The PDK used here is ASAP7 with modified .lib files: the timing, capacitance and power values were changed, while the .lef, .gds and wire RC files are unchanged. All results below are for the modified .lib, and differ from what the original PDK gives.

**config.mk**
```make
export PLATFORM = asap7
export DESIGN_NAME = l2_request_arbiter
export DESIGN_NICKNAME = d
export VERILOG_FILES = /design/src/rtl/cache_config.sv /design/src/rtl/l2_request_arbiter_rr_select.sv /design/src/rtl/l2_request_arbiter.sv
export SDC_FILE = /design/constraint.sdc
export NUM_CORES = 1
export LEC_CHECK = 0
export BUFFER_PORTS_ARGS = -buffer_cell BUFx2_ASAP7_75t_R
export CORE_AREA = 1 1 32.7 32.9
export CORNER = TC
export CTS_BUF_LIST = BUFx16f_ASAP7_75t_R
export CTS_CLUSTER_DIAMETER = 10
export CTS_CLUSTER_SIZE = 25
export DETAILED_ROUTE_END_ITERATION = 7
export DIE_AREA = 0 0 33.7 33.9
export PLACE_DENSITY = 0.59
export SLEW_MARGIN = 20
export SYNTH_ARGS = -nofsm -noshare
export SYNTH_HDL_FRONTEND = slang
export SYNTH_SLANG_ARGS = --single-unit
export TC_NLDM_LIB_FILES = /design/modified/asap7sc7p5t_AO_RVT_TT_nldm_211120.lib /design/modified/asap7sc7p5t_INVBUF_RVT_TT_nldm_220122.lib /design/modified/asap7sc7p5t_OA_RVT_TT_nldm_211120.lib /design/modified/asap7sc7p5t_SIMPLE_RVT_TT_nldm_211120.lib /design/modified/asap7sc7p5t_SEQ_RVT_TT_nldm_220123.lib
```
**constraint.sdc**
```tcl
# times in ps, capacitances in fF
create_clock -name clk -period 350 [get_ports clk]
set_input_delay 52.5 -clock clk [delete_from_list [all_inputs] [get_ports clk]]
set_output_delay 52.5 -clock clk [all_outputs]
set_load 2 [all_outputs]
```
**src/rtl/cache_config.sv**
```systemverilog
// =============================================================================
// cache_config -- shared cache widths, arbiter state and command encodings
// Rev 1.0
// =============================================================================
`default_nettype none

package cache_config;

   localparam int ADDRESS_WIDTH          = 32;
   localparam int DATA_WIDTH             = 32;
   localparam int MAIN_MEMORY_DATA_WIDTH = 128;
   localparam int NUM_PORTS_DEFAULT      = 4;

   typedef enum logic [1:0] {
      IDLE    = 2'd0,
      ISSUE   = 2'd1,
      WAIT    = 2'd2,
      RELEASE = 2'd3
   } arb_state_t;

   // Command latched at grant time; selects which completion is honoured.
   typedef enum logic [1:0] {
      CMD_READ  = 2'd0,
      CMD_WRITE = 2'd1,
      CMD_WB    = 2'd2
   } l2_cmd_t;

endpackage

`default_nettype wire

```
**src/rtl/l2_request_arbiter_rr_select.sv**
```systemverilog
// =============================================================================
// rr_select -- combinational round-robin pick: first request at or above ptr,
// wrapping to 0. Rev 1.0
// =============================================================================
`default_nettype none

module rr_select #(
   parameter int NUM_PORTS     = 4,
   parameter int ARB_PTR_WIDTH = 2
) (
   input  logic [NUM_PORTS-1:0]     req_i,
   input  logic [ARB_PTR_WIDTH-1:0] ptr_i,
   output logic [NUM_PORTS-1:0]     gnt_o,
   output logic [ARB_PTR_WIDTH-1:0] idx_o,
   output logic                     valid_o
);

   logic [ARB_PTR_WIDTH-1:0] cand;

   always_comb begin
      gnt_o   = '0;
      idx_o   = '0;
      valid_o = 1'b0;
      cand    = '0;
      for (int i = 0; i < NUM_PORTS; i++) begin
         cand = ARB_PTR_WIDTH'((int'(ptr_i) + i) % NUM_PORTS);
         if (!valid_o && req_i[cand]) begin
            valid_o     = 1'b1;
            gnt_o[cand] = 1'b1;
            idx_o       = cand;
         end
      end
   end

endmodule

`default_nettype wire

```
**src/rtl/l2_request_arbiter.sv**
```systemverilog
// =============================================================================
// l2_request_arbiter -- round-robin arbiter granting one L1d port the L2 until
// its command completes. Optional macro: L2_ARB_WB_PRIORITY_EN. Rev 1.0
// =============================================================================
`default_nettype none

module l2_request_arbiter
   import cache_config::*;
#(
   parameter int NUM_PORTS     = NUM_PORTS_DEFAULT,
   parameter int ARB_PTR_WIDTH = 2
) (
   input  logic                                                clk,
   input  logic                                                reset,
   input  logic [NUM_PORTS-1:0]                                req_read,
   input  logic [NUM_PORTS-1:0]                                req_write,
   input  logic [NUM_PORTS-1:0]                                req_wb,
   input  logic [NUM_PORTS-1:0][ADDRESS_WIDTH-1:0]             req_addr,
   input  logic [NUM_PORTS-1:0][DATA_WIDTH-1:0]                req_write_data,
   input  logic [NUM_PORTS-1:0][MAIN_MEMORY_DATA_WIDTH-1:0]    req_wb_data,
   input  logic                                                L2_ready,
   input  logic                                                write_to_L2_verified,
   input  logic                                                write_back_to_L2_verified,
   output logic [ADDRESS_WIDTH-1:0]                            cache_L2_memory_address,
   output logic                                                read_from_L2_request,
   output logic                                                write_to_L2_request,
   output logic                                                write_back_to_L2_request,
   output logic [DATA_WIDTH-1:0]                               l2_write_data,
   output logic [MAIN_MEMORY_DATA_WIDTH-1:0]                   write_back_to_L2_data,
   output logic [NUM_PORTS-1:0]                                grant,
   output logic [NUM_PORTS-1:0]                                done,
   output logic                                                busy
);

   localparam logic [ARB_PTR_WIDTH-1:0] c_ptr_one  = ARB_PTR_WIDTH'(1);
   localparam logic [ARB_PTR_WIDTH-1:0] c_ptr_last = ARB_PTR_WIDTH'(NUM_PORTS - 1);

   arb_state_t                        state_q, state_d;
   l2_cmd_t                           cmd_q, cmd_d;
   logic [ARB_PTR_WIDTH-1:0]          ptr_q, ptr_d;
   logic [ARB_PTR_WIDTH-1:0]          owner_q, owner_d;
   logic [NUM_PORTS-1:0]              grant_q, grant_d;
   logic [ADDRESS_WIDTH-1:0]          addr_q, addr_d;
   logic [DATA_WIDTH-1:0]             wdata_q, wdata_d;
   logic [MAIN_MEMORY_DATA_WIDTH-1:0] wbdata_q, wbdata_d;

   logic [NUM_PORTS-1:0]              any_req;
   logic [NUM_PORTS-1:0]              arb_req;
   logic [NUM_PORTS-1:0]              sel_gnt;
   logic [ARB_PTR_WIDTH-1:0]          sel_idx;
   logic                              sel_valid;
   logic                              cmd_done;
   logic                              issuing;

   assign any_req = req_read | req_write | req_wb;

`ifdef L2_ARB_WB_PRIORITY_EN
   // Pending victims are drained first; rotation then runs over wb ports only.
   assign arb_req = (|req_wb) ? req_wb : any_req;
`else
   assign arb_req = any_req;
`endif

   rr_select #(
      .NUM_PORTS     (NUM_PORTS),
      .ARB_PTR_WIDTH (ARB_PTR_WIDTH)
   ) u_rr_select (
      .req_i   (arb_req),
      .ptr_i   (ptr_q),
      .gnt_o   (sel_gnt),
      .idx_o   (sel_idx),
      .valid_o (sel_valid)
   );

   always_comb begin
      case (cmd_q)
         CMD_WRITE: cmd_done = write_to_L2_verified;
         CMD_WB:    cmd_done = write_back_to_L2_verified;
         default:   cmd_done = L2_ready;
      endcase
   end

   always_comb begin
      state_d  = state_q;
      cmd_d    = cmd_q;
      ptr_d    = ptr_q;
      owner_d  = owner_q;
      grant_d  = grant_q;
      addr_d   = addr_q;
      wdata_d  = wdata_q;
      wbdata_d = wbdata_q;
      case (state_q)
         IDLE: begin
            if (sel_valid) begin
               state_d  = ISSUE;
               grant_d  = sel_gnt;
               owner_d  = sel_idx;
               addr_d   = req_addr[sel_idx];
               wdata_d  = req_write_data[sel_idx];
               wbdata_d = req_wb_data[sel_idx];
               if (req_wb[sel_idx]) begin
                  cmd_d = CMD_WB;
               end else if (req_write[sel_idx]) begin
                  cmd_d = CMD_WRITE;
               end else begin
                  cmd_d = CMD_READ;
               end
            end
         end
         ISSUE: state_d = WAIT;
         WAIT: begin
            if (cmd_done) begin
               state_d = RELEASE;
            end
         end
         RELEASE: begin
            state_d = IDLE;
            grant_d = '0;
            ptr_d   = (owner_q == c_ptr_last) ? '0 : owner_q + c_ptr_one;
         end
         default: state_d = IDLE;
      endcase
   end

   always_ff @(posedge clk) begin
      if (!reset) begin
         state_q  <= IDLE;
         cmd_q    <= CMD_READ;
         ptr_q    <= '0;
         owner_q  <= '0;
         grant_q  <= '0;
         addr_q   <= '0;
         wdata_q  <= '0;
         wbdata_q <= '0;
      end else begin
         state_q  <= state_d;
         cmd_q    <= cmd_d;
         ptr_q    <= ptr_d;
         owner_q  <= owner_d;
         grant_q  <= grant_d;
         addr_q   <= addr_d;
         wdata_q  <= wdata_d;
         wbdata_q <= wbdata_d;
      end
   end

   assign issuing                  = (state_q == ISSUE) || (state_q == WAIT);
   assign read_from_L2_request     = issuing && (cmd_q == CMD_READ);
   assign write_to_L2_request      = issuing && (cmd_q == CMD_WRITE);
   assign write_back_to_L2_request = issuing && (cmd_q == CMD_WB);
   assign cache_L2_memory_address  = addr_q;
   assign l2_write_data            = wdata_q;
   assign write_back_to_L2_data    = wbdata_q;
   assign grant                    = grant_q;
   assign done                     = (state_q == RELEASE) ? grant_q : '0;
   assign busy                     = (state_q != IDLE);

endmodule

`default_nettype wire

```
**asap7_excerpts/config.mk**
```make
# Some lines of asap7/config.mk
# A value set with ?= is a default, which the design's own settings replace.
export DONT_USE_CELLS          = *x1p*_ASAP7* *xp*_ASAP7*
export DONT_USE_CELLS          += SDF* ICG*
export IO_PLACER_H             ?= M4
export IO_PLACER_V             ?= M5
export MIN_ROUTING_LAYER       ?= M2
export MIN_CLK_ROUTING_LAYER   ?= M4
export MAX_ROUTING_LAYER       ?= M7
```
**asap7_excerpts/tech.lef**
```lef
# Some lines of asap7/lef/asap7_tech_1x_201209.lef
LAYER M2
  TYPE ROUTING ;
  DIRECTION HORIZONTAL ;
  WIDTH 0.018 ;
  PITCH 0.045 0.036 ;
END M2
LAYER M3
  TYPE ROUTING ;
  DIRECTION VERTICAL ;
  PITCH 0.036 ;
  WIDTH 0.018 ;
END M3
LAYER M4
  TYPE ROUTING ;
  DIRECTION HORIZONTAL ;
  PITCH 0.048 ;
  WIDTH 0.024 ;
END M4
LAYER M5
  TYPE ROUTING ;
  DIRECTION VERTICAL ;
  PITCH 0.048 ;
  WIDTH 0.024 ;
END M5
LAYER M6
  TYPE ROUTING ;
  DIRECTION HORIZONTAL ;
  PITCH 0.064 ;
  WIDTH 0.032 ;
END M6
LAYER M7
  TYPE ROUTING ;
  DIRECTION VERTICAL ;
  PITCH 0.064 ;
  WIDTH 0.032 ;
  TYPE ROUTING ;
  DIRECTION VERTICAL ;
END M7
# Some lines of asap7/lef/asap7sc7p5t_28_R_1x_220121a.lef
SITE asap7sc7p5t
  CLASS CORE ;
  SIZE 0.054 BY 0.270 ;
END asap7sc7p5t
```
**asap7_excerpts/setRC.tcl**
```tcl
# Some lines of asap7/setRC.tcl
# Resistance in kohm and capacitance in fF, per um of wire. Final timing uses extracted values instead.
set_layer_rc -layer M2 -resistance 4.62311E-02 -capacitance 1.84542E-01
set_layer_rc -layer M3 -resistance 3.63251E-02 -capacitance 1.53955E-01
set_layer_rc -layer M4 -resistance 2.03083E-02 -capacitance 1.89434E-01
set_layer_rc -layer M5 -resistance 1.93005E-02 -capacitance 1.71593E-01
set_layer_rc -layer M6 -resistance 1.18619E-02 -capacitance 1.76146E-01
set_layer_rc -layer M7 -resistance 1.25311E-02 -capacitance 1.47030E-01
set_wire_rc -signal -resistance 3.23151E-02 -capacitance 1.73323E-01
set_wire_rc -clock -resistance 5.13971E-02 -capacitance 1.44549E-01
```
**asap7_excerpts/modified/cells.lib**
```liberty
/* Modified .lib (not the original ASAP7 values) */
/* Excerpt of the modified library that the flow read. Cells: for some kinds of gate, the type with
   the most instances after synthesis of run 1. Some cells of the worst setup path after synthesis
   of run 1 are included. Delay tables are given for some arcs of that path, cut to the rows and
   columns near its slews and loads. Of an arc's conditions, only those that set its delay on the
   path are kept. The other tables are samples, cut to their first index points. All files have the
   units and conditions of the first. Everything else is left out. */
/* /design/modified/asap7sc7p5t_AO_RVT_TT_nldm_211120.lib (modified) */
library (asap7sc7p5t_AO_RVT_TT_nldm_211120) {
  delay_model : table_lookup;
  capacitive_load_unit (1,ff);
  leakage_power_unit : "1pW";
  time_unit : "1ps";
  voltage_unit : "1V";
  nom_voltage : 0.7;
  lu_table_template (delay_template_7x7_x1) {
    variable_1 : input_net_transition;
    variable_2 : total_output_net_capacitance;
  }
  cell (AO21x1_ASAP7_75t_R) {
    area : 0.08748;
    leakage_power () {
      value : 121.333;
    }
    pin (Y) {
      direction : output;
      function : "(A1 * A2) + (B)";
    }
    pin (A1) {
      direction : input;
      capacitance : 0.606067;
    }
    pin (A2) {
      direction : input;
      capacitance : 0.621322;
    }
    pin (B) {
      direction : input;
      capacitance : 0.622103;
    }
  }
  cell (AO32x1_ASAP7_75t_R) {
    area : 0.11664;
    pin (Y) {
      direction : output;
      function : "(A1 * A2 * A3) + (B1 * B2)";
      timing () {
        related_pin : "A2";
        timing_sense : positive_unate;
        timing_type : combinational;
        when : "(A1 * A3 * !B1 * !B2)";
        cell_rise (delay_template_7x7_x1) {
          index_1 ("5, 10, 20");
          index_2 ("0.72, 1.44");
          values ( \
            "17.1091, 19.8787", \
            "18.0219, 20.7914", \
            "19.8374, 22.5975" \
          );
        }
      }
    }
    pin (A1) {
      direction : input;
      capacitance : 0.547615;
    }
    pin (A2) {
      direction : input;
      capacitance : 0.45439;
    }
    pin (A3) {
      direction : input;
      capacitance : 0.507206;
    }
    pin (B1) {
      direction : input;
      capacitance : 0.482926;
    }
    pin (B2) {
      direction : input;
      capacitance : 0.437235;
    }
  }
}
/* /design/modified/asap7sc7p5t_INVBUF_RVT_TT_nldm_220122.lib (modified) */
library (asap7sc7p5t_INVBUF_RVT_TT_nldm_211120) {
  lu_table_template (delay_template_7x7_x1) {
    variable_1 : input_net_transition;
    variable_2 : total_output_net_capacitance;
  }
  cell (BUFx2_ASAP7_75t_R) {
    area : 0.0729;
    leakage_power () {
      value : 188.268;
    }
    pin (Y) {
      direction : output;
      function : "A";
      timing () {
        related_pin : "A";
        timing_sense : positive_unate;
        timing_type : combinational;
        cell_rise (delay_template_7x7_x1) {
          index_1 ("10, 20");
          index_2 ("2.88, 5.76");
          values ( \
            "18.0009, 22.9885", \
            "20.6672, 25.5434" \
          );
        }
      }
    }
    pin (A) {
      direction : input;
      capacitance : 0.443452;
    }
  }
  cell (INVx1_ASAP7_75t_R) {
    area : 0.04374;
    leakage_power () {
      value : 39.3923;
    }
    pin (Y) {
      direction : output;
      function : "!A";
      timing () {
        related_pin : "A";
        timing_sense : negative_unate;
        timing_type : combinational;
        cell_rise (delay_template_7x7_x1) {
          index_1 ("5, 10, 20, 40");
          index_2 ("1.44, 2.88");
          values ( \
            "12.2032, 19.3136", \
            "14.4037, 21.468", \
            "18.9331, 26.2441", \
            "25.6663, 35.0128" \
          );
        }
      }
    }
    pin (A) {
      direction : input;
      capacitance : 0.464946;
    }
  }
}
/* /design/modified/asap7sc7p5t_OA_RVT_TT_nldm_211120.lib (modified) */
library (asap7sc7p5t_OA_RVT_TT_nldm_211120) {
  lu_table_template (delay_template_7x7_x1) {
    variable_1 : input_net_transition;
    variable_2 : total_output_net_capacitance;
  }
  power_lut_template (power_template_7x7_x1) {
    variable_1 : input_transition_time;
    variable_2 : total_output_net_capacitance;
  }
  cell (OA211x2_ASAP7_75t_R) {
    area : 0.11664;
    leakage_power () {
      value : 142.601;
    }
    pin (Y) {
      direction : output;
      function : "(A1 * B * C) + (A2 * B * C)";
      internal_power () {
        related_pin : "C";
        when : "(!A1 * A2 * B)";
        rise_power (power_template_7x7_x1) {
          index_1 ("5, 10");
          index_2 ("1.44, 2.88, 5.76");
          values ( \
            "0.260905, 0.269475, 0.280424", \
            "0.258172, 0.266935, 0.278637" \
          );
        }
      }
    }
    pin (A1) {
      direction : input;
      capacitance : 0.380712;
    }
    pin (A2) {
      direction : input;
      capacitance : 0.403188;
    }
    pin (B) {
      direction : input;
      capacitance : 0.307173;
    }
    pin (C) {
      direction : input;
      capacitance : 0.315474;
    }
  }
  cell (OAI21x1_ASAP7_75t_R) {
    area : 0.11664;
    pin (Y) {
      direction : output;
      function : "(!A1 * !A2) + (!B)";
      timing () {
        related_pin : "A1";
        timing_sense : negative_unate;
        timing_type : combinational;
        cell_rise (delay_template_7x7_x1) {
          index_1 ("40, 80");
          index_2 ("1.44, 2.88, 5.76");
          values ( \
            "16.9124, 21.8102, 30.0258", \
            "22.2449, 28.7679, 39.1954" \
          );
        }
      }
    }
    pin (A1) {
      direction : input;
      capacitance : 0.867672;
    }
    pin (A2) {
      direction : input;
      capacitance : 0.742948;
    }
    pin (B) {
      direction : input;
      capacitance : 0.975538;
    }
  }
}
/* /design/modified/asap7sc7p5t_SIMPLE_RVT_TT_nldm_211120.lib (modified) */
library (asap7sc7p5t_SIMPLE_RVT_TT_nldm_211120) {
  lu_table_template (delay_template_7x7_x1) {
    variable_1 : input_net_transition;
    variable_2 : total_output_net_capacitance;
  }
  power_lut_template (power_template_7x7_x1) {
    variable_1 : input_transition_time;
    variable_2 : total_output_net_capacitance;
  }
  cell (AND2x2_ASAP7_75t_R) {
    area : 0.08748;
    leakage_power () {
      value : 206.705;
    }
    pin (Y) {
      direction : output;
      function : "(A * B)";
      timing () {
        related_pin : "B";
        timing_sense : positive_unate;
        timing_type : combinational;
        cell_rise (delay_template_7x7_x1) {
          index_1 ("10, 20, 40");
          index_2 ("1.44, 2.88");
          values ( \
            "19.5691, 22.9221", \
            "22.4038, 25.7321", \
            "27.1426, 30.5523" \
          );
        }
      }
      internal_power () {
        related_pin : "B";
        rise_power (power_template_7x7_x1) {
          index_1 ("5, 10, 20");
          index_2 ("1.44, 2.88, 5.76");
          values ( \
            "0.220622, 0.23061, 0.240838", \
            "0.216361, 0.226239, 0.236701", \
            "0.208685, 0.214418, 0.223542" \
          );
        }
      }
    }
    pin (A) {
      direction : input;
      capacitance : 0.376994;
    }
    pin (B) {
      direction : input;
      capacitance : 0.410531;
    }
  }
  cell (NAND2x1_ASAP7_75t_R) {
    area : 0.08748;
    leakage_power () {
      value : 80.2872;
    }
    pin (Y) {
      direction : output;
      function : "(!A) + (!B)";
      timing () {
        related_pin : "A";
        timing_sense : negative_unate;
        timing_type : combinational;
        cell_rise (delay_template_7x7_x1) {
          index_1 ("5, 10");
          index_2 ("0.72, 1.44, 2.88");
          values ( \
            "8.30168, 10.673, 15.2982", \
            "9.674, 12.1232, 16.733" \
          );
        }
      }
    }
    pin (A) {
      direction : input;
      capacitance : 1.03969;
    }
    pin (B) {
      direction : input;
      capacitance : 1.03985;
    }
  }
  cell (NOR2x1_ASAP7_75t_R) {
    area : 0.08748;
    leakage_power () {
      value : 66.4709;
    }
    pin (Y) {
      direction : output;
      function : "(!A * !B)";
      timing () {
        related_pin : "A";
        timing_sense : negative_unate;
        timing_type : combinational;
        cell_rise (delay_template_7x7_x1) {
          index_1 ("5, 10");
          index_2 ("0.72, 1.44");
          values ( \
            "7.02708, 9.15136", \
            "8.16553, 10.3066" \
          );
        }
      }
    }
    pin (A) {
      direction : input;
      capacitance : 0.821115;
    }
    pin (B) {
      direction : input;
      capacitance : 0.834088;
    }
  }
  cell (OR3x1_ASAP7_75t_R) {
    area : 0.08748;
    leakage_power () {
      value : 163.986;
    }
    pin (Y) {
      direction : output;
      function : "(A) + (B) + (C)";
      timing () {
        related_pin : "B";
        timing_sense : positive_unate;
        timing_type : combinational;
        cell_rise (delay_template_7x7_x1) {
          index_1 ("5, 10, 20");
          index_2 ("0.72, 1.44");
          values ( \
            "11.068, 13.527", \
            "12.4512, 14.9061", \
            "14.8771, 17.349" \
          );
        }
      }
    }
    pin (A) {
      direction : input;
      capacitance : 0.520528;
    }
    pin (B) {
      direction : input;
      capacitance : 0.486695;
    }
    pin (C) {
      direction : input;
      capacitance : 0.486946;
    }
  }
  cell (XOR2x2_ASAP7_75t_R) {
    area : 0.16038;
    leakage_power () {
      value : 203.401;
    }
    pin (Y) {
      direction : output;
      function : "(A * !B) + (!A * B)";
      timing () {
        related_pin : "A";
        timing_sense : positive_unate;
        timing_type : combinational;
        when : "!B";
        cell_rise (delay_template_7x7_x1) {
          index_1 ("5, 10");
          index_2 ("1.44, 2.88");
          values ( \
            "18.3659, 21.4806", \
            "19.3276, 22.4403" \
          );
        }
      }
    }
    pin (A) {
      direction : input;
      capacitance : 0.874795;
    }
    pin (B) {
      direction : input;
      capacitance : 0.923429;
    }
  }
}
/* /design/modified/asap7sc7p5t_SEQ_RVT_TT_nldm_220123.lib (modified) */
library (asap7sc7p5t_SEQ_RVT_TT_nldm_220123) {
  lu_table_template (delay_template_7x7) {
    variable_1 : input_net_transition;
    variable_2 : total_output_net_capacitance;
  }
  power_lut_template (passive_power_template_7x1) {
    variable_1 : input_transition_time;
  }
  cell (DFFHQNx1_ASAP7_75t_R) {
    area : 0.2916;
    leakage_power () {
      value : 365.282;
    }
    pin (QN) {
      direction : output;
      function : "IQN";
      timing () {
        related_pin : "CLK";
        timing_sense : non_unate;
        timing_type : rising_edge;
        cell_fall (delay_template_7x7) {
          index_1 ("5, 10");
          index_2 ("0.72, 1.44");
          values ( \
            "60.8313, 67.843", \
            "63.1613, 70.1711" \
          );
        }
      }
    }
    pin (CLK) {
      direction : input;
      capacitance : 0.398778;
      internal_power () {
        when : "(!D * !QN)";
        fall_power (passive_power_template_7x1) {
          index_1 ("5, 10, 20");
          values ( \
            "1.01569, 1.00962, 0.999176" \
          );
        }
      }
    }
    pin (D) {
      direction : input;
      capacitance : 0.46941;
    }
    ff (IQN,IQNN) {
      clocked_on : "CLK";
      next_state : "!D";
    }
  }
}
```
(results with the modified .lib)
### Word-level counts from Yosys, hierarchy flattened

Cells that the tools add are included.
W data, S select, Z words.

| operators by class | value |
|---|---|
| add/sub/neg operators | 4 |
| order comparisons | 9 |
| equal/unequal tests | 8 |
| mux-type cells | 48 |
| bitwise gates (word level) | 5 |
| reductions and logical operators | 21 |

Operators by type and width:

| kind | count |
|---|---|
| $bmux W128 S2 | 1 |
| $bmux W32 S2 | 2 |
| $mux W128 | 1 |
| $mux W32 | 2 |
| $mux W4 | 6 |
| $or A4 B4 Y4 | 5 |
| $mux W2 | 8 |
| $lt A2 B3 Y1 const B | 5 |
| $mux W1 | 15 |
| $bmux W1 S2 | 6 |
| $logic_and A1 B1 Y1 | 10 |
| $demux W1 S2 | 4 |
| $eq A2 B2 Y1 const B | 4 |
| $ge A2 B1 Y1 const B | 4 |
| $pmux W2 S4 | 1 |
| $pmux W4 S2 | 1 |
| $reduce_and A2 Y1 | 3 |
| $add A2 B1 Y2 const B | 2 |
| $add A2 B2 Y2 const B | 2 |
| $eq A2 B1 Y1 const B | 2 |
| $logic_not A2 Y1 | 2 |
| $ne A2 B2 Y1 const B | 2 |
| $reduce_bool A2 Y1 | 2 |
| $logic_not A1 Y1 | 3 |
| 2 further kinds | 2 |

| word-level totals | value |
|---|---|
| bits in registers | 204 |
| input port bits | 785 |
| output and inout port bits | 204 |
| logic and storage cells | 103 |

### Longest topological paths before layout

Gate-level depths: netlist of run 1.

| logic depth | value |
|---|---|
| depth in word-level cells | 18 |
| gate-level depth with buffers | 10 |
| mapped depth without buffers | 6 |

### Modules after synthesis

A second synthesis of run 1 with hierarchy kept.

| second synthesis, totals | value |
|---|---|
| cell total of the unflattened synthesis | 2642 |
| area total of the unflattened synthesis | 266.945 µm² |

By module, submodules not included:

| module | instances | cells an instance | area each (µm²) | seq. area each (µm²) |
|---|---|---|---|---|
| l2_request_arbiter | 1 | 2604 | 262.804 | 59.486 |
| rr_select | 1 | 38 | 4.141 | 0.000 |

### Worst setup path after synthesis of run 1

No wires, ideal clock.

| path | value |
|---|---|
| path kind | flip-flop to flip-flop |
| start point | reg ptr_q[1] |
| end point | reg wbdata_q[113], in the netlist write_back_to_L2_data[113] |
| setup time | 24.5 ps |
| data arrival time | 250.1 ps |
| data required time | 325.5 ps |
| slack | 75.4 ps |
| stages on the path, launching flop included | 10 |
| path buffers | 3 |
| period minus slack after synthesis | 274.6 ps |
| cells stage by stage | DFFHQNx1 BUFx3 INVx1 AOI221x1 OAI21x1 BUFx3 BUFx2 AND2x2 OR3x1 AO32x1 |

| on the way | value |
|---|---|
| cells in the longest elaborated chain, start to end | 14 |
| elaborated cells on any way between the ends | 28 |
| classes of those cells | add/sub (3); mux (18); reduce/logical (7) |

RTL lines:

| element | RTL line | RTL |
|---|---|---|
| from (decl) | l2_request_arbiter.sv:40 | `logic [ARB_PTR_WIDTH-1:0] ptr_q, ptr_d;` |
| from (signal assigned) | l2_request_arbiter.sv:138 | `ptr_q <= ptr_d;` |
| parallel branches: the longest is 14 deep, another holds $add A2 B1 Y2 | - |  |
| to (signal assigned) | l2_request_arbiter.sv:143 | `wbdata_q <= wbdata_d;` |
| to (decl) | l2_request_arbiter.sv:45 | `logic [MAIN_MEMORY_DATA_WIDTH-1:0] wbdata_q, wbdata_d;` |

Several ways; the timed one is not identified. The select of a mux whose other input is x is not followed.
A chain may end at the register's enable or synchronous reset.

### Worst setup path after layout of run 1

| path | value |
|---|---|
| start point | reg ptr_q[0] |
| end point | reg wbdata_q[90], in the netlist write_back_to_L2_data[90] |

The elaborated chain is that of the path after synthesis.

### Use of the excerpt's cells after synthesis of run 1

Cells by type:

| library cell | count | total area (µm²) |
|---|---|---|
| AND2x2 | 575 | 50.301 |
| AO21x1 | 208 | 18.196 |
| BUFx2 | 207 | 15.090 |
| DFFHQNx1 | 204 | 59.486 |
| OA211x2 | 202 | 23.561 |
| INVx1 | 201 | 8.792 |
| OR3x1 | 192 | 16.796 |
| AO32x1 | 95 | 11.081 |
| NAND2x1 | 11 | 0.962 |
| NOR2x1 | 6 | 0.525 |
| OAI21x1 | 4 | 0.467 |
| XOR2x2 | 2 | 0.321 |
| other types (17) | 261 | 30.108 |
| total | 2168 | 235.686 |

### Slew, load and delay along the worst setup path after synthesis of run 1

No wires, ideal clock.

| start of the path | value |
|---|---|
| path kind | flip-flop to flip-flop |
| launch clock arrival | 0.0 ps |

Arc by arc:

| library cell | pins | transitions | input transition (ps) | fanout | load (fF) | arc delay (ps) | output arrival (ps) |
|---|---|---|---|---|---|---|---|
| DFFHQNx1 | CLK -> QN | rise -> fall | 0.0 | 2 | 0.89 | 60.1 | 60.1 |
| BUFx3 | A -> Y | fall -> fall | 27.1 | 10 | 7.17 | 25.8 | 86.0 |
| INVx1 | A -> Y | fall -> rise | 16.9 | 3 | 1.96 | 20.1 | 106.1 |
| AOI221x1 | C -> Y | rise -> fall | 26.3 | 9 | 4.39 | 27.4 | 133.5 |
| OAI21x1 | A1 -> Y | fall -> rise | 51.4 | 7 | 3.26 | 25.0 | 158.4 |
| BUFx3 | A -> Y | rise -> rise | 31.5 | 10 | 4.99 | 23.4 | 181.8 |
| BUFx2 | A -> Y | rise -> rise | 15.6 | 10 | 4.10 | 21.6 | 203.4 |
| AND2x2 | B -> Y | rise -> rise | 17.8 | 1 | 0.48 | 19.5 | 223.0 |
| OR3x1 | B -> Y | rise -> rise | 7.3 | 1 | 0.45 | 10.8 | 233.8 |
| AO32x1 | A2 -> Y | rise -> rise | 6.2 | 1 | 0.47 | 16.4 | 250.1 |

| at the end point | value |
|---|---|
| data arrival time | 250.1 ps |
| data required time | 325.5 ps |
| slack | 75.4 ps |

(results with the modified .lib)
==> flow_metrics.tcl, run 1 <==
set metrics [dict create \
    r2r-start "ptr_q[0]$_SDFFE_PN0P_" \
    ant_nets 0 \
    die_area_um2 1140 \
    clk_pin_slew_ps 13 \
    switching_share_pct 24.6 \
    fin_util_pct 31.7 \
    synthArstFlopShare_pct 0 \
    synthCells 2168 \
    grt_pass1_wl_um 14700 \
    grt_util_all_layers_pct 10.5 \
    clockPowerShare_pct 19.5 \
    seq_power_share_pct 40.3 \
    placedCellCount 3305 \
    hold_violations 0 \
    start_util_pct 23.6 \
    status "finished, final reports clean" \
    synth_top_area_share_pct 25.2 \
    finalCriticalPeriod_ps 323 \
    slew_headroom_pct 62.1 \
    path_class "flop to flop" \
    drt-wirelength-per-cell_um 3.17 \
    syn-num-nets 2953 \
    gr-usage-m2_pct 22.1 \
    cts-buffers-inserted 19 \
    startpoint_type "flop" \
    vdd_ir_drop_max_mv 4.64 \
    cts_tree "built" \
    io_pins 989 \
    clock_latency_ps 58 \
    ys_seq_area_share_pct 25.2 \
    drt_iter0_drc 417 \
    synth.most_common_cell "AND2x2" \
    overflow 0 \
    io_buffers 988 \
    rsz0062_at_grt "no" \
    drv_cap 0 \
    p_comb_share_pct 40.2 \
    grt_util_m3_pct 18.7 \
    die_width_um 33.7 \
    viasPerCell 7.45 \
    clockRootBuffer "BUFx16f" \
    ys.flop_type "DFFHQNx1" \
    routed-wl-m3_um 4370 \
    worst_clock_skew_ps 5.08 \
    core-area_um2 1000 \
    synth_area_leaders "DFFHQNx1 (25%), AND2x2 (21%), OA211x2 (10%)" \
    yosys-top-cells-count "AND2x2 (575), AO21x1 (208), BUFx2 (207)" \
    m4_length_um 1760 \
    gp_congestion 0.615 \
    nNetsFinal 3818 \
    num_rows 117 \
    routed_wl_um 10600 \
    required_ps 391 \
    cp_max_fo 23 \
    busiest_layer "M2" \
    drive_gt1_share_pct 65.7 \
    cts.sinks 204 \
    cts_buffer_depth 3 \
    synth-seq-cells 204 \
    synth_area_um2 236 \
    finalSetupTns_ps 0 \
    power.leakage_nw 406 \
    setup_viol 0 \
    area_growth_syn_to_layout_pct 34.5 \
    critPathCaptureType "flop" \
    tightest_slew_ps 121 \
    m4_usage_pct 6.65 \
    diodes 0 \
    grt_pass1_vias 22300 \
    postCtsSetupRepairBufs 0 \
    die_h_um 33.9 \
    yosysTopAreaCell "DFFHQNx1" \
    arrival_ps 364 \
    finalMaxSlewViolations 0 \
    crit_path_start "ptr_q[0]$_SDFFE_PN0P_" \
    max_freq_mhz 3100 \
    p_int_mw 3.12 \
    p_per_area_nw_per_um2 13000 \
    place_hpwl_um 8400 \
    drcViolationCount 0 \
    hold_buffers 0 \
    synth.distinct_cells 29 \
    vias 24900 \
    ys_warn_count 1 \
    grt_max_degree 79 \
    cts_resized 0 \
    htree_levels 1 \
    hold_path.class "primary input to flop" \
    synth_area_per_cell_um2 0.109 \
    instances_no_fill 3339 \
    first_pass_iters 5 \
    p_sw_mw 1.02 \
    hp-start "req_wb_data[362]" \
    wl_m2_um 3620 \
    post-route-period-util_pct 92.3 \
]
[per-layer routing]
metal / part of all wire, % / vias to the layer above
M5: 8.1 / 4
M2: 34 / 12800
M4: 17 / 584
M7: 0 / -
M1: - / 9242
M3: 41 / 2275
M6: 0 / 0
[flip-flops by register name, indices dropped and copies added (netlist names)]
register and flops:
grant 4, ptr_q 2, l2_write_data 32, write_back_to_L2_data 128, cmd_q 2, owner_q 2
state_q 2, cache_L2_memory_address 32
[layout make-up]
cell class                      count  area (um^2)
Clock buffer                       21         6.74
Fill cell                        4891          683
Clock inverter                     13         2.46
Multi-Input combinational cell   1529          150
Tap cell                          293         8.54
Inverter                          201         8.79
Timing Repair Buffer             1078         81.4
Sequential cell                   204         59.5
[worst max-delay path, cell delays in order (launching register included)]
cell,delay (ps)
DFFHQNx1,92
AOI221x1,35
OAI21x1,20
BUFx6f,21
BUFx3,39
AO21x1,29
AO22x1,23
OA21x2,15
[placed cells by master, fill, tap and decap left out]
master,synthesis,routed
BUFx6f,5,25
AOI22x1,1,1
OR3x1,192,192
CKINVDCx5p33,0,1
AOI221x1,2,2
DFFHQNx1,204,204
AND2x2,575,575
AND2x4,3,3
OAI21x1,4,4
INVx11,0,3
CKINVDCx8,0,1
BUFx2,207,987
OA211x2,202,202
AND3x1,12,12
OR2x2,1,1
AO21x1,208,208
OA21x2,106,106
NAND2x1,11,11
OA22x2,1,1
OR4x1,1,1
BUFx3,20,66
INVx5,0,2
AOI21x1,1,1
NOR2x1,6,6
BUFx16f,0,21
XOR2x2,2,2
AO22x1,99,99
AND4x1,1,1
INVx4,0,1
INVx2,0,1
NOR3x1,3,3
AOI211x1,2,2
AO32x1,95,95
CKINVDCx11,0,2
INVx3,0,2
INVx1,201,201
NAND3x1,1,1
[per-stage QoR]
stage	area (um^2)	hold slack [ps]	total power [mW]	setup slack [ps]
5_1_grt	317	24.6	4.24	19.7
4_1_cts	317	16.2	4.15	45.1
6_report	317	29.9	4.13	27.0
3_3_place_gp	308	83.1	3.36	30.7
2_1_floorplan	236	73.4	2.90	75.4
3_5_place_dp	308	83.1	3.36	31.9
[power groups by stage]
stage                     clock network (mW)  registers [mW]  logic (mW)
after floorplan                            0            1.69        1.21
after global placement                     0            1.70        1.66
after detailed placement                   0            1.70        1.66
after CTS                              0.816            1.67        1.67
after global routing                   0.840            1.67        1.73
final                                  0.806            1.67        1.66
[logic make-up (layout without fill, tap and decap cells)]
logic type	Yosys count	after routing	share of synthesized area, %
compound gates	721	721	33.2
xor+xnor	2	2	0.136
buf+inv	435	1313	11.3
flops	204	204	25.2
simple gates	806	806	30.1
[path summary, 6_finish.rpt]
kind	cells past startpoint	end	slack, ps
setup / recovery	7	write_back_to_L2_data[90]$_SDFFE_PN0P_	27
hold / removal	4	write_back_to_L2_data[106]$_SDFFE_PN0P_	30
hold reg to reg	2	owner_q[1]$_SDFFE_PN0P_	83
setup reg to reg	7	write_back_to_L2_data[90]$_SDFFE_PN0P_	27
No activity file was read; power rests on OpenSTA's default activity.
==> inputs of run 2 (changes only) <==
PLACE_DENSITY = 0.47   (was 0.59)
(results with the modified .lib)
==> run 2 against run 1 <==
  * Clock-buffer cell count is 2 higher
  * Sequential share of layout area is 0.21 points lower
  * Final area is 1.1% higher
  * Flip-flop and latch count stayed put
  * Critical endpoint is now write_back_to_L2_data[47]$_SDFFE_PN0P_
  * Sequential power hardly changed
  * Critical path depth is 1 higher
  * Fmax is 3.9% higher
  * Worst hold slack worse by 5.7 ps
==> flow_metrics.tcl, run 2 (synthesized netlist as in run 1, its figures left out) <==
set metrics [dict create \
    path_buf_inv 2 \
    dp_slack_ps 13.2 \
    overflow 0 \
    grt_pass1_vias 22300 \
    core-area_um2 1000 \
    fin_util_pct 32.1 \
    hold_violations 0 \
    power.leakage_nw 411 \
    htree_levels 1 \
    worst_clock_skew_ps 5.89 \
    grt_max_degree 99 \
    place_hpwl_um 8880 \
    num_rows 117 \
    drt-wirelength-per-cell_um 3.36 \
    post-route-period-util_pct 88.8 \
    routed-wl-m3_um 4430 \
    die_area_um2 1140 \
    whs_ps 24.1 \
    finalSetupTns_ps 0 \
    start_util_pct 23.6 \
    viasPerCell 7.34 \
    cpMostUsedCell "OA21x2" \
    instances_no_fill 3347 \
    arrival_ps 350 \
    drt_iter0_drc 460 \
    setup_viol 0 \
    diodes 0 \
    slew_headroom_pct 36.4 \
    p_sw_mw 1.06 \
    io_buffers 988 \
    setup_slack_ps 39.0 \
    critPathCaptureType "flop" \
    status "finished, final reports clean" \
    cts_resized 0 \
    nNetsFinal 3822 \
    crit_family "compound AO/OA/AOI/OAI gates" \
    wl_m2_um 4240 \
    placedCellCount 3305 \
    cts.sinks 204 \
    vias 24600 \
    area_growth_syn_to_layout_pct 36.0 \
    die_h_um 33.9 \
    total_power_mw 4.27 \
    final_cell_mix "BUFx2 (987), AND2x2 (575), AO21x1 (208), DFFHQNx1 (204)" \
    clockPowerShare_pct 21.4 \
    critical-path-max-stage-delay_ps 66 \
    vdd_ir_drop_max_mv 4.44 \
    p_comb_share_pct 39.5 \
    p_int_mw 3.21 \
    path_class "flop to flop" \
    io_pins 989 \
    layout_commonest_cell "BUFx2" \
    hold_buffers 0 \
    first_pass_iters 4 \
    grt_pass1_wl_um 15400 \
    finalMaxSlewViolations 0 \
    gp_congestion 0.603 \
    crit_slowest_cell "DFFHQNx1" \
    clock_latency_ps 60 \
    fin_area_um2 321 \
    cts_tree "built" \
    postCtsSetupRepairBufs 0 \
    die_width_um 33.7 \
    placed_area_um2 309 \
    rsz0062_at_grt "no" \
    drv_cap 0 \
    tightest_slew_ps 203 \
    max_freq_mhz 3220 \
    drive_gt1_share_pct 65.8 \
    ant_nets 0 \
    clk_pin_slew_ps 10 \
    grt_util_all_layers_pct 11.2 \
    drcViolationCount 0 \
    cp_max_fo 22 \
    seq_power_share_pct 39.1 \
    startpoint_type "flop" \
    worstPathCellList "BUFx3 > AND2x2 > AOI22x1 > OA21x2 > AND2x4 > BUFx6f > AO22x1 > OA21x2" \
    cts_buffer_depth 3 \
    largest_reg_flops 128 \
    m4_length_um 1620 \
    cts-buffers-inserted 23 \
    finalCriticalPeriod_ps 311 \
    switching_share_pct 24.8 \
    hold_path.class "primary input to flop" \
    clockRootBuffer "BUFx16f" \
    p_per_area_nw_per_um2 13300 \
    required_ps 389 \
    routed_wl_um 11200 \
]
-- run 2: cell types whose count changed in the layout (fill, tap and decap cells not counted), moves of 2 or more --
cell / delta
BUFx3: -15
BUFx6f: +15
CKINVDCx8: +3
BUFx16f: +2
CKINVDCx10: +2
CKINVDCx11: -2
CKINVDCx5p33: +2
-- run 2: final cells by class --
class / count / area, um^2
clock inverter: 19 / 4.46
tap: 293 / 8.54
multi-input combinational: 1529 / 150
sequential: 204 / 59.5
inverter: 201 / 8.79
fill: 5208 / 679
clock buffer: 23 / 7.38
timing repair buffer: 1078 / 82.2
-- run 2: layer usage --
layer,track usage [%],share of wire (%)
M7,0,0
M6,0,0.0089
M5,5.39,8.4
M4,6.93,14
M3,18.8,39
M2,24.6,38
-- run 2: worst paths after layout --
path,startpoint,endpoint,slack (ps),depth (start not counted)
worst max register to register,ptr_q[1]$_SDFFE_PN0P_,write_back_to_L2_data[47]$_SDFFE_PN0P_,39,8
worst min-delay path,reset,grant[3]$_SDFFE_PN0P_,24,2
worst max-delay path,ptr_q[1]$_SDFFE_PN0P_,write_back_to_L2_data[47]$_SDFFE_PN0P_,39,8
worst min register to register,owner_q[1]$_SDFFE_PN0P_,owner_q[1]$_SDFFE_PN0P_,80,2
-- run 2: power by group through the flow --
stage | clock network, mW | logic [mW] | registers, mW
6_report | 0.912 | 1.68 | 1.67
5_1_grt | 0.957 | 1.77 | 1.67
4_1_cts | 0.928 | 1.70 | 1.67
3_5_place_dp | 0 | 1.70 | 1.70
3_3_place_gp | 0 | 1.70 | 1.70
2_1_floorplan | 0 | 1.21 | 1.69
==> inputs of run 3 (changes only) <==
RECOVER_POWER = 25   (was unset)
(results with the modified .lib)
==> run 3 against run 2 <==
  * Setup slack gained 0.94 ps
  * Final area is essentially flat
  * Routed wire length is essentially flat
  * Utilization is essentially flat
  * Clock skew is essentially flat
  * Combinational power is essentially flat
  * Non-clock buffer count is the same
==> flow_metrics.tcl, run 3 (synthesized netlist as in run 1, its figures left out) <==
set metrics [dict create \
    setup_slack_ps 40.0 \
    postCtsSetupRepairBufs 0 \
    clk_pin_slew_ps 10 \
    hold_violations 0 \
    viasPerCell 7.33 \
    vias 24500 \
    multi_input_area_um2 150 \
    start_util_pct 23.6 \
    r2r_cells 8 \
    hp-start "reset" \
    overflow 0 \
    path_buf_inv 2 \
    ant_nets 0 \
    die_h_um 33.9 \
    drt-wirelength-per-cell_um 3.36 \
    hold_path.class "primary input to flop" \
    die_area_um2 1140 \
    path_class "flop to flop" \
    clock_latency_ps 60 \
    grt_pass1_vias 22300 \
    drive_gt1_share_pct 65.8 \
    hold_path_end "grant[3]$_SDFFE_PN0P_" \
    diodes 0 \
    tightest_slew_ps 191 \
    wl_m2_um 4260 \
    placed_area_um2 309 \
    required_ps 389 \
    num_rows 117 \
    startpoint_type "flop" \
    first_pass_iters 4 \
    clockRootBuffer "BUFx16f" \
    drcViolationCount 0 \
    holdPathStages 2 \
    crit_family "compound AO/OA/AOI/OAI gates" \
    final_cell_mix "BUFx2 (989), AND2x2 (575), AO21x1 (208), DFFHQNx1 (204)" \
    worst_clock_skew_ps 5.90 \
    routed_wl_um 11300 \
    io_pins 989 \
    critical-path-max-stage-delay_ps 66 \
    cp_max_fo 22 \
    cts_buffer_depth 3 \
    routed-wl-m3_um 4450 \
    grt_util_all_layers_pct 11.2 \
    gp_congestion 0.603 \
    critPathCaptureType "flop" \
    num-fill-cells 5209 \
    cpMostUsedCell "OA21x2" \
    io_buffers 988 \
    cts-buffers-inserted 23 \
    drt_iter0_drc 482 \
    finalCriticalPeriod_ps 310 \
    htree_levels 1 \
    total_power_mw 4.26 \
    layout_commonest_cell "BUFx2" \
    slew_headroom_pct 40.2 \
    grt_pass1_wl_um 15400 \
    status "finished, final reports clean" \
    p_per_area_nw_per_um2 13300 \
    nNetsFinal 3822 \
    area_growth_syn_to_layout_pct 36.0 \
    drv_cap 0 \
    rsz0062_at_grt "no" \
    finalMaxSlewViolations 0 \
    post-route-period-util_pct 88.6 \
    r2r-end "write_back_to_L2_data[47]$_SDFFE_PN0P_" \
    power.leakage_nw 411 \
    core-area_um2 1000 \
    cts.sinks 204 \
    seq_area_um2 59.5 \
    vdd_ir_drop_max_mv 4.43 \
    place_hpwl_um 8880 \
    r2r-start "ptr_q[1]$_SDFFE_PN0P_" \
    grt_max_degree 99 \
    max_freq_mhz 3230 \
    fin_util_pct 32.1 \
    cts_resized 0 \
    fin_area_um2 320 \
    setup_viol 0 \
    largest_reg_flops 128 \
    hold_buffers 0 \
    finalSetupTns_ps 0 \
    arrival_ps 349 \
    dp_slack_ps 13.2 \
    reg2reg_slack_ps 40 \
    worstPathCellList "BUFx3 > AND2x2 > AOI22x1 > OA21x2 > AND2x4 > BUFx6f > AO22x1 > OA21x2" \
    cts_tree "built" \
    crit_slowest_cell "DFFHQNx1" \
    die_width_um 33.7 \
    m4_length_um 1610 \
]
-- run 3: per-layer routing --
layer	GRT usage [%]	vias up	share of wire [%]
M1	-	9254	-
M2	24.6	12900	38
M3	18.8	1843	40
M4	6.93	542	14
M5	5.39	8	8.4
M6	0	4	0.0089
M7	0	-	0
-- run 3: cell type report --
| type | count | area share, % |
|---|---|---|
| clock buffer | 23 | 2.30 |
| inverter | 201 | 2.74 |
| multi-input combinational | 1529 | 46.7 |
| timing repair buffer | 1078 | 25.7 |
| clock inverter | 19 | 1.39 |
| tap | 293 | 2.67 |
| sequential | 204 | 18.6 |
-- run 3: worst max path at each step --
stage | startpoint | end | slack (ps) | depth (start not counted)
after CTS | ptr_q[1]$_SDFFE_PN0P_ | cache_L2_memory_address[12]$_SDFFE_PN0P_ | 35 | 8
after global placement | req_wb[0] | write_back_to_L2_data[55]$_SDFFE_PN0P_ | 15 | 9
final | ptr_q[1]$_SDFFE_PN0P_ | write_back_to_L2_data[47]$_SDFFE_PN0P_ | 40 | 8
after floorplan | ptr_q[1]$_SDFFE_PN0P_ | write_back_to_L2_data[113]$_SDFFE_PN0P_ | 75 | 9
after detailed placement | req_wb[0] | l2_write_data[1]$_SDFFE_PN0P_ | 13 | 9
after global routing | ptr_q[1]$_SDFFE_PN0P_ | write_back_to_L2_data[47]$_SDFFE_PN0P_ | 28 | 8
-- run 3: power breakdown --
group | switching [mW] | internal (mW)
Clock | 0.345 | 0.567
Combinational | 0.685 | 0.999
Sequential | 0.0295 | 1.64
Total | 1.06 | 3.20
-- run 3: metrics by stage --
| step | hold slack, ps | std cells |
|---|---|---|
| 2_1_floorplan | 73.4 | 2168 |
| 3_3_place_gp | 79.1 | 3305 |
| 3_5_place_dp | 79.9 | 3305 |
| 4_1_cts | 18.3 | 3347 |
| 5_1_grt | 23.3 | 3347 |
| 6_report | 24.0 | 3347 |
